File: src/rtl/booth_mult_pkg.sv
// booth_mult_pkg: shared types and sizing helpers for the sequential Booth multiplier.
//   state_t      - controller state encoding (IDLE, RUN, DONE)
//   booth_ext    - operand width after the 2-bit sign/zero extension
//   booth_cycles - RUN cycles needed for a given width and steps-per-cycle
package booth_mult_pkg;

  typedef enum logic [1:0] {
    IDLE,
    RUN,
    DONE
  } state_t;

  function automatic int unsigned booth_ext(input int unsigned width);
    return width + 2;
  endfunction

  function automatic int unsigned booth_cycles(input int unsigned width,
                                               input int unsigned steps);
    return (width + 2) / steps;
  endfunction

endpackage

File: src/rtl/booth_mult_seq_step.sv
// booth_step: one combinational radix-2 Booth step.
//   p      - partial state {A[EXT], Q[EXT], q_m1}
//   m      - extended multiplicand
//   p_next - state after the conditional add/sub and the arithmetic right shift
module booth_step #(
  parameter int unsigned EXT = 34
) (
  input  logic [2*EXT:0] p,
  input  logic [EXT-1:0] m,
  output logic [2*EXT:0] p_next
);

  logic [EXT-1:0] a;
  logic [EXT-1:0] a_sum;

  always_comb begin
    a = p[2*EXT:EXT+1];
    case (p[1:0])
      2'b01:   a_sum = a + m;
      2'b10:   a_sum = a - m;
      default: a_sum = a;
    endcase
    // Shift {A, Q, q_m1} right by one, replicating A's MSB; Q[0] becomes q_m1.
    p_next = {a_sum[EXT-1], a_sum, p[EXT:1]};
  end

endmodule

File: src/rtl/booth_mult_seq.sv
// booth_mult_seq: iterative radix-2 Booth multiplier, signed/unsigned per operation.
//   clk, rst             - clock, synchronous active-high reset
//   in_valid/in_ready    - operand handshake (in_ready high only in IDLE)
//   is_signed            - 1: two's-complement operands, 0: unsigned
//   in_a, in_b           - multiplicand, multiplier (WIDTH bits)
//   out_valid/out_ready  - result handshake; product held until taken
//   product              - 2*WIDTH-bit result
//   busy                 - high in RUN or DONE
module booth_mult_seq
  import booth_mult_pkg::*;
#(
  parameter int unsigned WIDTH           = 32,
  parameter int unsigned STEPS_PER_CYCLE = 1
) (
  input  logic               clk,
  input  logic               rst,
  input  logic               in_valid,
  output logic               in_ready,
  input  logic               is_signed,
  input  logic [WIDTH-1:0]   in_a,
  input  logic [WIDTH-1:0]   in_b,
  output logic               out_valid,
  input  logic               out_ready,
  output logic [2*WIDTH-1:0] product,
  output logic               busy
);

  localparam int unsigned EXT = booth_ext(WIDTH);
  localparam int unsigned N   = booth_cycles(WIDTH, STEPS_PER_CYCLE);
  localparam int unsigned CW  = $clog2(N + 1);

  generate
    if (STEPS_PER_CYCLE == 0 || (EXT % STEPS_PER_CYCLE) != 0) begin : g_bad_spc
      $error("booth_mult_seq: STEPS_PER_CYCLE must divide WIDTH+2");
    end
  endgenerate

  state_t          state;
  logic [EXT-1:0]  m_reg;
  logic [2*EXT:0]  p_reg;
  logic [CW-1:0]   cnt;
  logic [EXT-1:0]  ext_a;
  logic [EXT-1:0]  ext_b;

  logic [STEPS_PER_CYCLE:0][2*EXT:0] chain;

  // The 2-bit extension keeps the unsigned MSB out of the Booth sign position,
  // so the same signed datapath serves both modes.
  always_comb begin
    ext_a = is_signed ? {{2{in_a[WIDTH-1]}}, in_a} : {2'b00, in_a};
    ext_b = is_signed ? {{2{in_b[WIDTH-1]}}, in_b} : {2'b00, in_b};
  end

  assign chain[0] = p_reg;

  generate
    for (genvar g = 0; g < STEPS_PER_CYCLE; g++) begin : g_step
      booth_step #(.EXT(EXT)) u_step (
        .p      (chain[g]),
        .m      (m_reg),
        .p_next (chain[g+1])
      );
    end
  endgenerate

  always_ff @(posedge clk) begin
    if (rst) begin
      state     <= IDLE;
      in_ready  <= 1'b1;
      out_valid <= 1'b0;
      busy      <= 1'b0;
      product   <= '0;
      p_reg     <= '0;
      m_reg     <= '0;
      cnt       <= '0;
    end else begin
      case (state)
        IDLE: begin
          if (in_valid) begin
            m_reg    <= ext_a;
            p_reg    <= {{EXT{1'b0}}, ext_b, 1'b0};
            cnt      <= CW'(N);
            state    <= RUN;
            in_ready <= 1'b0;
            busy     <= 1'b1;
          end
        end
        RUN: begin
          p_reg <= chain[STEPS_PER_CYCLE];
          cnt   <= cnt - 1'b1;
          if (cnt == CW'(1)) begin
            product   <= chain[STEPS_PER_CYCLE][2*WIDTH:1];
            state     <= DONE;
            out_valid <= 1'b1;
          end
        end
        DONE: begin
          if (out_ready) begin
            state     <= IDLE;
            out_valid <= 1'b0;
            busy      <= 1'b0;
            in_ready  <= 1'b1;
          end
        end
        default: begin
          state     <= IDLE;
          in_ready  <= 1'b1;
          out_valid <= 1'b0;
          busy      <= 1'b0;
        end
      endcase
    end
  end

endmodule

File: config.mk
export PLATFORM = ihp-sg13g2
export DESIGN_NAME = booth_mult_seq
export DESIGN_NICKNAME = d
export VERILOG_FILES = /design/src/rtl/booth_mult_pkg.sv /design/src/rtl/booth_mult_seq_step.sv /design/src/rtl/booth_mult_seq.sv
export SDC_FILE = /design/constraint.sdc
export NUM_CORES = 1
export LEC_CHECK = 0
export ABC_CLOCK_PERIOD_IN_PS = 4440
export BUFFER_PORTS_ARGS = -buffer_cell sg13g2_buf_1
export CAP_MARGIN = 20
export CELL_PAD_IN_SITES_DETAIL_PLACEMENT = 0
export CELL_PAD_IN_SITES_GLOBAL_PLACEMENT = 1
export CORE_MARGIN = 20
export CORE_UTILIZATION = 46
export DETAILED_ROUTE_END_ITERATION = 16
export PLACE_DENSITY_LB_ADDON = 0.12
export SLEW_MARGIN = 30
export SYNTH_ARGS = -nofsm -noshare
export SYNTH_HDL_FRONTEND = slang
export SYNTH_SLANG_ARGS = --single-unit
export TNS_END_PERCENT = 30
File: constraint.sdc
create_clock -name clk -period 4.44 [get_ports clk]
set_clock_uncertainty 0.2 [all_clocks]
set_input_delay 0.222 -clock clk [delete_from_list [all_inputs] [get_ports clk]]
set_output_delay 0.222 -clock clk [all_outputs]
set_load 0.005 [all_outputs]
==> results of run 1 <==
## stage by stage
stage | hold WS (ps) | cell area [um^2] | std cells
after detailed placement | 90.2 | 21900 | 1718
final | 95.9 | 24600 | 1853
after floorplan | 83.1 | 21100 | 1596
after global placement | 85.7 | 21900 | 1718
after CTS | 99.7 | 24600 | 1853
after global routing | 113 | 24600 | 1853
## per-layer routing
metal	GRT usage (%)	routed length, um
Metal2	23.1	22600
Metal3	14.7	18700
Metal4	0.0213	919
Metal5	0	4
## cell usage after synthesis (all sizes together)
library cell | count | area share, %
nor2 | 190 | 7.0
nor2b | 13 | 0.60
nand3 | 33 | 1.5
and2 | 21 | 0.96
buf | 127 | 5.2
or4 | 7 | 0.51
inv | 45 | 1.2
xnor2 | 62 | 4.5
or3 | 7 | 0.45
and3 | 9 | 0.58
a21o | 12 | 0.78
mux2 | 4 | 0.37
nor3 | 49 | 2.4
xor2 | 30 | 2.2
nor4 | 4 | 0.27
nand4 | 16 | 0.88
a22oi | 41 | 2.2
nand2b | 18 | 0.85
tiehi | 1 | 0.037
dfrbpq | 176 | 44
or2 | 21 | 0.96
o21ai | 73 | 3.3
a21oi | 194 | 9.0
nand2 | 247 | 9.0
a221oi | 16 | 1.2
and4 | 2 | 0.15
nand3b | 3 | 0.19
## kinds of logic after synthesis
group           after synthesis  synth area share, %
compound gates              336                 16.5
buf+inv                     172                 6.45
flops                       176                 43.5
simple gates                640                 26.4
mux                           4                0.366
other cells                   1               0.0366
xor+xnor                     92                 6.74
## power breakdown
part	switching (mW)	internal, mW
clock	0.548	1.08
combinational	0.331	0.220
sequential	0.0413	2.22
total	0.920	3.52
## cell type report
class / instances / area [um^2]
Clock buffer: 49 / 1500
Clock inverter: 16 / 87.1
Fill cell: 2446 / 17700
Inverter: 45 / 245
Multi-Input combinational cell: 1072 / 9900
Sequential cell: 176 / 8620
Tie cell: 176 / 1280
Timing Repair Buffer: 319 / 2950
## timing repair
action                                 4_1_cts  5_1_grt
gates resized for setup                      0        0
hold buffers                                70        0
endpoints found under the hold margin       72        0
## worst max-delay path: cells and delay by family, from the launching register on
family / cells / cell delay (ps)
mux: 1 / 190
buf+inv: 3 / 590
compound gates: 8 / 1340
flops: 1 / 210
xor+xnor: 2 / 330
simple gates: 7 / 1000
## path summary, 6_finish.rpt
kind	end	slack [ps]	depth (start not counted)
worst min-delay path	product[25]$_SDFFE_PP0P_	100	2
worst min register to register	product[25]$_SDFFE_PP0P_	100	2
worst max-delay path	p_reg[66]$_SDFFE_PP0P_	440	21
worst max register to register	p_reg[66]$_SDFFE_PP0P_	440	21
==> reports/results.md, run 1 <==
### Timing
* **max-slew violation total from the final report** 0
* **RSZ-0062 raised after global routing** no
* **actual slew at the worst max-slew pin** 457 ps
* **setup slack after layout** 445 ps
* **highest clock rate** 250 MHz
* **sum of negative setup slack** 0 ps
* **final count of hold timing violations** 0
* **max-fanout violation count** 1
* **final clock period utilization by the worst path** 90.0%
* **fin crit period** 4000 ps
* **Max-Slew Margin vs Limit** 81.8%
* **count of endpoints failing setup in the final report** 0

### GRT
* **wire length of the first global-routing pass** 68200 um
* **largest net degree at the start of global routing** 17
* **number of antenna violations at the first check in global routing** 0
* **grt ovf** 0
* **number of global-route vias before repair** 10800
* **total routing usage reported by global routing** 9.24%

### Route
* **number of iterations in the first detailed-routing pass** 4
* **total via count after detailed routing** 10400
* **Remaining DRCs** 0
* **number of DRC markers in iteration 0** 401
* **per-cell routed wire length** 22.8 um
* **Routed Antenna Nets** 0
* **vias per cell** 5.59
* **total wirelength of the detailed-routed design** 42200 um

### Layout
* **antenna cells** 0
* **final cell utilization of the core** 58.1%
* **most common library cell in the layout ignoring fill and taps** sg13g2_buf_1
* **most used cells in the layout excluding fill and tap cells** sg13g2_buf_1, sg13g2_nand2_1, sg13g2_a21oi_1
* **Layout area overhead** 24.1%
* **Layout Nets** 1908
* **Largest register FFs** 68
* **fraction of final layout cells sized beyond drive strength 1** 3.35%

### Logic synthesis
* **Seq/Total Area, Yosys** 43.5%
* **cell count after synthesis** 1421
* **count of state elements after synthesis** 176
* **count of cell types in the netlist** 37
* **synth warn** 1
* **netlist area before placement** 0.0198 mm^2
* **syn avg cell area** 13.9 um^2

### Clock network
* **CTS H-tree depth** 5
* **clock root buffer master** sg13g2_buf_8
* **cts bufs inserted** 49
* **buffer depth of the longest clock path** 3
* **clock tree from TritonCTS** built
* **number of sinks driven by the clock tree** 176
* **number of buffers inserted to repair setup after CTS** 0
* **clock-pin slew of the registers on the worst-case setup and hold paths** 30 ps
* **worst-skew pair later-pin latency** 370 ps

### Status
* **status** finished with violations
* **violations in the final reports** max-fanout violations

### Setup path
* **Worst R2R Start** p_reg[1]$_SDFFE_PP0P_
* **data arrival time of the worst path** 4050 ps
* **timing startpoint of the critical path** p_reg[1]$_SDFFE_PP0P_
* **Critical Path Source Type** register
* **max incr delay on CP** 330 ps
* **Critical Setup Path Class** register to register
* **crit path cell chain** nor2b_1, buf_1, buf_1, buf_1, a21oi_2, xnor2_1, xnor2_1, nor3_2, nand3_1, a221oi_1, or4_1, nand3_1, a221oi_1, a21o_2, a22oi_1, a21oi_1, o21ai_1, and2_1, a221oi_1, mux2_1, nand3_1
* **cell with the biggest individual delay on the critical path** sg13g2_a221oi_1
* **CP Data Required Time** 4490 ps
* **largest fanout on the critical path** 8
* **crit end category** register

### Floorplanning
* **io pins** 136
* **core outline area** 0.0423 mm^2
* **tap cell instance count** 0
* **die span in y** 248 um
* **die span in x** 248 um
* **Cell Rows** 54
* **starting utilization of the core area** 46.8%
* **die outline area** 0.0613 mm^2

### Pwr
* **Pwr per Cell Area** 181 mW/mm^2
* **total power** 4.45 mW
* **VDD IR max** 4.69 mV
* **leakage power of the design** 1210 nW

### Placed design
* **placer congestion estimate** 0.531
* **number of buffers added on ports** 135
* **detailed placement HPWL** 32800 um
* **post-placement setup slack** 459 ps

### Min path
* **Hold Path Origin** product[25]$_SDFFE_PP0P_
* **worst hold path type** register to register

### Job
* **max-cap violations** 0

Power figures use the tool's default switching activity.
==> run 2, diff against run 1 <==
- CORE_UTILIZATION: 46 -> 47
- CTS_BUF_LIST: default -> sg13g2_buf_8
==> run 2 against run 1 <==
Compared with the run above:
- the run still ends with max-fanout violations unresolved
- clock power shrank 20%
- sequential share of layout area grew 0.62 points
- sequential cell count did not move
- fmax is 1.2% lower
- clock-buffer cell count is the same
- global-route usage up 0.081 points
- via count fell by 1.5%
- utilization up 0.75 points
- register-to-register slack got worse by 50 ps
- critical endpoint unchanged
- die area shrank 1.8%
- largest cell class unchanged
==> reports/results.md, run 2 (synthesis results as in run 1) <==
### Placed design
* **placer congestion estimate** 0.534, +0.55%
* **post-placement setup slack** 438 ps, -20.5 ps
* **cell count after placement** 1714, -0.23%
* **detailed placement HPWL** 32500 um, -1.0%
* **number of buffers added on ports** 135, unchanged

### Pwr
* **Pwr per Cell Area** 171 mW/mm^2, -5.5%
* **Internal** 3.26 mW, -7.5%
* **clock network fraction of design power** 31.8%, -4.9 points
* **leakage power of the design** 1160 nW, -4.2%
* **power share of the sequential group** 54.9%, +3.9 points
* **switching power of the nets** 0.866 mW, -5.9%
* **Gate power share** 13.3%, +0.9 points
* **switching part of the total power** 21.0%, +0.28 points
* **VDD IR max** 5.29 mV, +13%

### Min path
* **worst hold path type** primary input to register

### Timing
* **Min Hold Slack** 42.7 ps, -53.2 ps
* **sum of negative setup slack** 0 ps, unchanged
* **Max-Slew Margin vs Limit** 81.3%, -0.45 points
* **count of endpoints failing setup in the final report** 0, unchanged
* **final clock period utilization by the worst path** 91.1%, +1.1 points
* **final count of hold timing violations** 0, unchanged
* **RSZ-0062 raised after global routing** no
* **highest clock rate** 247 MHz, -1.2%
* **setup slack after layout** 395 ps, -49.7 ps
* **max-fanout violation count** 1, unchanged
* **actual slew at the worst max-slew pin** 468 ps, +11.4 ps
* **fin crit period** 4040 ps, +49.7 ps
* **max-slew violation total from the final report** 0, unchanged

### Layout
* **final cell count without fillers** 1846, -0.38%
* **most used cells in the layout excluding fill and tap cells** sg13g2_nand2_1, sg13g2_buf_1, sg13g2_a21oi_1
* **fraction of final layout cells sized beyond drive strength 1** 3.36%, +0.013 points
* **most common library cell in the layout ignoring fill and taps** sg13g2_nand2_1
* **Largest register FFs** 68, unchanged
* **final cell utilization of the core** 58.8%, +0.75 points
* **antenna cells** 0, unchanged
* **Layout area overhead** 22.0%
* **fill count** 2321, -5.1%
* **Layout Nets** 1901, -0.37%

### Floorplanning
* **starting utilization of the core area** 48.2%, +1.4 points
* **die outline area** 0.0602 mm^2, -1.8%
* **tap cell instance count** 0, unchanged
* **Cell Rows** 53, -1.9%
* **die span in y** 245 um, -0.90%
* **core outline area** 0.0411 mm^2, -3.0%
* **die span in x** 245 um, -0.90%
* **io pins** 136, unchanged

### GRT
* **grt ovf** 0, unchanged
* **number of antenna violations at the first check in global routing** 0, unchanged
* **number of global-route vias before repair** 10500, -2.2%
* **total routing usage reported by global routing** 9.32%, +0.081 points
* **wire length of the first global-routing pass** 67800 um, -0.60%
* **largest net degree at the start of global routing** 17, unchanged

### Job
* **max-cap violations** 0, unchanged

### Setup path
* **Critical Setup Path Class** register to register
* **cell type with the highest occurrence count on the critical path** sg13g2_nand3_1
* **flop-to-flop setup slack** 400 ps, -50 ps
* **Critical Path Source Type** register
* **cell with the biggest individual delay on the critical path** sg13g2_nand3_1
* **data arrival time of the worst path** 4030 ps, -20 ps
* **crit end category** register
* **crit path cell chain** nor4_2, nand3_1, o21ai_1, xor2_1, nand2b_2, nor2_2, nand3_1, a221oi_1, or4_1, nand3_1, a221oi_1, a21o_2, a22oi_1, a21oi_1, o21ai_1, and2_1, a221oi_1, mux2_1, nand3_1
* **max incr delay on CP** 340 ps, about the same
* **CP Data Required Time** 4430 ps, -60 ps
* **largest fanout on the critical path** 8, unchanged

### Route
* **number of DRC markers in iteration 0** 528, +32%
* **vias per cell** 5.53, -1.1%
* **Routed Antenna Nets** 0, unchanged
* **per-cell routed wire length** 22.9 um, +0.64%
* **routed length on Metal4** 862 um, -6.2%
* **total via count after detailed routing** 10200, -1.5%
* **number of iterations in the first detailed-routing pass** 4, unchanged
* **wire length the detailed router placed on Metal2** 22400 um, -0.88%
* **total wirelength of the detailed-routed design** 42300 um, +0.26%
* **Remaining DRCs** 0, unchanged
* **routed wl Metal3** 19000 um, +1.9%

### Status
* **violations in the final reports** max-fanout violations
* **status** finished with violations

### Clock network
* **worst-skew pair later-pin latency** 310 ps, -60 ps
* **buffer depth of the longest clock path** 3, unchanged
* **clock tree from TritonCTS** built
* **clock-pin slew of the registers on the worst-case setup and hold paths** 30 ps, about the same
* **clock root buffer master** sg13g2_buf_8
* **cts bufs inserted** 49, unchanged
* **CTS H-tree depth** 5, unchanged
* **number of sinks driven by the clock tree** 176, unchanged
* **number of buffers inserted to repair setup after CTS** 0, unchanged

-- run 2: metal layers --
layer | up-vias | track usage [%] | share of wire, %
Metal5 | - | 0 | 0.021
Metal2 | 4522 | 23.0 | 53
Metal1 | 5535 | - | -
Metal3 | 143 | 15.1 | 45
Metal4 | 2 | 0 | 2.0
-- run 2: metrics by stage --
| stage | instance area [um^2] | power (mW) |
|---|---|---|
| after floorplan | 21100 | 2.67 |
| after global placement | 21800 | 2.79 |
| after detailed placement | 21800 | 2.79 |
| after CTS | 24200 | 4.15 |
| after global routing | 24200 | 4.30 |
| final | 24200 | 4.13 |
-- run 2: layout make-up --
class,instances,area [um^2],area share (%)
Sequential cell,176,8620,35.7
Timing Repair Buffer,312,2870,11.9
Clock inverter,16,87.1,0.360
Clock buffer,49,1160,4.78
Multi-Input combinational cell,1072,9900,41.0
Tie cell,176,1280,5.29
Inverter,45,245,1.01
-- run 2: critical path, delay by kind of cell, from the launching register on --
family	cells	cell delay [ps]
multiplexers	1	190
AO/OA/AOI/OAI	8	1610
AND/OR/NAND/NOR	9	1420
flip-flops	1	240
XOR/XNOR	1	240
-- run 2: path summary, 6_finish.rpt --
check | start | endpoint | depth (start not counted)
worst min-delay path | in_b[0] | p_reg[1]$_SDFFE_PP0P_ | 5
worst min register to register | product[22]$_SDFFE_PP0P_ | product[22]$_SDFFE_PP0P_ | 2
worst max-delay path | m_reg[0]$_SDFFE_PP0P_ | p_reg[66]$_SDFFE_PP0P_ | 19
worst max register to register | m_reg[0]$_SDFFE_PP0P_ | p_reg[66]$_SDFFE_PP0P_ | 19
-- run 2: power groups by stage --
stage,Combinational (mW),Sequential (mW),Clock (mW)
final,0.548,2.27,1.31
after global routing,0.615,2.27,1.41
after CTS,0.543,2.27,1.34
after detailed placement,0.505,2.29,0
after global placement,0.500,2.28,0
after floorplan,0.410,2.26,0
-- run 2: repair_timing --
item / 4_1_cts / 5_1_grt
endpoints found under the setup margin: 0 / 1
hold endpoints to repair: 68 / 0
gates resized for setup: 0 / 0
hold buffers: 67 / 0
==> run 3, diff against run 2 <==
- CORE_UTILIZATION: 47 -> 49
- SYNTH_HIERARCHICAL: default -> 1
==> run 3 against run 2 <==
Compared with the run above:
- the flow still finishes with violations (max-fanout violations)
- combinational power grew 34%
- critical path depth grew 6
- final cell count grew 7.7%
- global-route usage is essentially flat
- sequential power is essentially flat
==> reports/results.md, run 3 <==
### Min path
* **worst hold path type** primary input to register

### Logic synthesis
* **netlist area before placement** 0.0230 mm^2, +16%
* **syn avg cell area** 14.6 um^2, +4.7%
* **count of cell types in the netlist** 39, +5.4%
* **Seq/Total Area, Yosys** 37.7%, -5.9 points
* **most common cell in the synthesized netlist** sg13g2_nor2_1
* **Main synth FF type** sg13g2_dfrbpq_1
* **dominant cell type by area after synthesis** sg13g2_dfrbpq_1
* **synth warn** 4, +3
* **area share of the leading cell type in the synthesized netlist** 37.7%, -5.9 points
* **dominant cells by area after synthesis** sg13g2_dfrbpq_1, sg13g2_nor2_1, sg13g2_xnor2_1, sg13g2_nand2_1, sg13g2_nand2_2
* **cell count after synthesis** 1577, +11%
* **count of state elements after synthesis** 177, +0.57%
* **leading cell types by count after synthesis** sg13g2_nor2_1, sg13g2_dfrbpq_1, sg13g2_nand2_1

### Clock network
* **number of sinks driven by the clock tree** 177, +0.57%
* **clock tree from TritonCTS** built
* **cts bufs inserted** 49, unchanged
* **CTS H-tree depth** 5, unchanged
* **buffer depth of the longest clock path** 3, unchanged
* **clock root buffer master** sg13g2_buf_8
* **clock-pin slew of the registers on the worst-case setup and hold paths** 30 ps, about the same
* **worst-skew pair later-pin latency** 310 ps, about the same

### Status
* **status** finished with violations
* **violations in the final reports** max-fanout violations

### Timing
* **RSZ-0062 raised after global routing** no
* **final clock period utilization by the worst path** 91.6%, +0.52 points
* **fin crit period** 4070 ps, +22.9 ps
* **Min Hold Slack** 58.8 ps, +16.1 ps
* **highest clock rate** 246 MHz, -0.56%
* **max-fanout violation count** 1, unchanged
* **actual slew at the worst max-slew pin** 661 ps, +193 ps
* **Max-Slew Margin vs Limit** 73.6%, -7.7 points
* **final count of hold timing violations** 0, unchanged
* **max-slew violation total from the final report** 0, unchanged
* **count of endpoints failing setup in the final report** 0, unchanged
* **sum of negative setup slack** 0 ps, unchanged

### Floorplanning
* **die outline area** 0.0659 mm^2, +9.5%
* **tap cell instance count** 0, unchanged
* **io pins** 136, unchanged
* **die span in x** 257 um, +4.7%
* **Cell Rows** 56, +5.7%
* **core outline area** 0.0458 mm^2, +12%
* **die span in y** 257 um, +4.7%
* **starting utilization of the core area** 50.2%, +2.0 points

### Pwr
* **switching power of the nets** 0.993 mW, +15%
* **clock network fraction of design power** 30.4%, -1.4 points
* **power share of the sequential group** 52.8%, -2.1 points
* **VDD IR max** 3.54 mV, -33%
* **Pwr per Cell Area** 164 mW/mm^2, -4.1%
* **switching part of the total power** 22.8%, +1.8 points
* **leakage power of the design** 1310 nW, +13%
* **Gate power share** 16.8%, +3.5 points
* **Internal** 3.36 mW, +3.1%

### Placed design
* **cell count after placement** 1856, +8.3%
* **number of buffers added on ports** 135, unchanged
* **placer congestion estimate** 0.517, -3.2%
* **detailed placement HPWL** 36200 um, +11%

### Setup path
* **Critical Path Source Type** register
* **Critical Setup Path Class** register to register
* **CP Data Required Time** 4420 ps, about the same
* **flop-to-flop setup slack** 370 ps, -20 ps
* **crit end category** register
* **data arrival time of the worst path** 4050 ps, +20 ps
* **largest fanout on the critical path** 7, -1

### Layout
* **most common library cell in the layout ignoring fill and taps** sg13g2_buf_1
* **antenna cells** 0, unchanged
* **Layout area overhead** 15.5%
* **final cell utilization of the core** 58.0%, -0.81 points
* **Layout Nets** 2044, +7.5%
* **most used cells in the layout excluding fill and tap cells** sg13g2_buf_1, sg13g2_nor2_1, sg13g2_dfrbpq_1, sg13g2_tiehi, sg13g2_nand2_1
* **final cell count without fillers** 1988, +7.7%
* **fraction of final layout cells sized beyond drive strength 1** 11.8%, +8.4 points
* **Largest register FFs** 69, +1.5%

### GRT
* **number of antenna violations at the first check in global routing** 0, unchanged
* **number of global-route vias before repair** 11600, +10%
* **total routing usage reported by global routing** 9.34%, +0.021 points
* **grt ovf** 0, unchanged
* **largest net degree at the start of global routing** 17, unchanged
* **wire length of the first global-routing pass** 74300 um, +9.6%

### Route
* **per-cell routed wire length** 23.5 um, +2.4%
* **vias per cell** 5.66, +2.5%
* **number of DRC markers in iteration 0** 442, -16%
* **Routed Antenna Nets** 0, unchanged
* **Remaining DRCs** 0, unchanged
* **total via count after detailed routing** 11300, +10%
* **total wirelength of the detailed-routed design** 46700 um, +10%
* **number of iterations in the first detailed-routing pass** 4, unchanged

### Job
* **max-cap violations** 0, unchanged

-- run 3: routing by layer --
| layer | vias up | GRT usage, % | part of all wire [%] | wire length [um] |
|---|---|---|---|---|
| Metal5 | - | 0 | 0 | 0 |
| Metal4 | 0 | 0 | 2.0 | 917 |
| Metal3 | 178 | 15.4 | 46 | 21200 |
| Metal2 | 5045 | 22.8 | 53 | 24500 |
| Metal1 | 6038 | - | - | - |
-- run 3: cell type report --
class                      instances  area, um^2
clock buffer                      49        1160
clock inverter                    15        81.6
fill                            2621       19200
inverter                          36         196
multi-input combinational       1189       12100
sequential                       177        8670
tie                              177        1280
timing repair buffer             345        3110
-- run 3: timing repair --
action / in CTS / in global routing
endpoints found under the hold margin: 68 / 0
setup endpoints to repair: 0 / 9
hold buffers: 65 / 0
resized for setup: 0 / 2
setup buffers: 0 / 3
-- run 3: cells by family after synthesis --
family | Yosys count | synth area share, %
and+or+nand+nor | 684 | 25.9
AOI/OAI and AO/OA | 362 | 16.9
buffers and inverters | 210 | 9.84
DFF | 177 | 37.7
xor gates and xnor gates | 107 | 6.75
muxes | 36 | 2.84
other | 1 | 0.0315
-- run 3: final timing paths --
kind / from / end / cells after the start
hold reg to reg: product[7]$_SDFFE_PP0P_ / product[7]$_SDFFE_PP0P_ / 2
hold / removal: in_b[31] / p_reg[34]$_SDFFE_PP0P_ / 4
setup / recovery: m_reg[1]$_SDFFE_PP0P_ / p_reg[64]$_SDFFE_PP0P_ / 25
setup reg to reg: m_reg[1]$_SDFFE_PP0P_ / p_reg[64]$_SDFFE_PP0P_ / 25
-- run 3: critical path: stages, from the launching register on --
cell             delay [ps]
sg13g2_dfrbpq_1         220
sg13g2_buf_1            150
sg13g2_or4_1            260
sg13g2_buf_1            150
sg13g2_o21ai_1          180
sg13g2_xnor2_1          170
sg13g2_xnor2_1          130
sg13g2_nand2b_1          90
sg13g2_nor3_1            50
sg13g2_o21ai_1          220
sg13g2_nand3_1          180
sg13g2_a21oi_2          130
sg13g2_o21ai_1          110
sg13g2_a21oi_1          150
sg13g2_o21ai_1           80
sg13g2_a21o_1           130
sg13g2_a221oi_1         230
sg13g2_o21ai_1          130
sg13g2_o21ai_1          150
sg13g2_a21oi_2          120
sg13g2_o21ai_1          160
sg13g2_a21oi_1          100
sg13g2_o21ai_1          120
sg13g2_xnor2_1          150
sg13g2_a22oi_1          110
sg13g2_nor2_1            60
-- run 3: through the flow --
stage	total power, mW	setup WS [ps]	cell area (um^2)
after floorplan	2.88	946	24300
after global placement	3.00	391	24200
after detailed placement	3.00	298	24200
after CTS	4.37	270	26500
after global routing	4.55	66.9	26600
final	4.36	372	26600
-- run 3: power by group through the flow --
stage / sequential [mW] / combinational [mW] / clock (mW)
global placement: 2.32 / 0.678 / 0
CTS: 2.30 / 0.721 / 1.35
floorplan: 2.29 / 0.593 / 0
global route: 2.31 / 0.815 / 1.43
finish: 2.30 / 0.732 / 1.32
detailed placement: 2.32 / 0.681 / 0
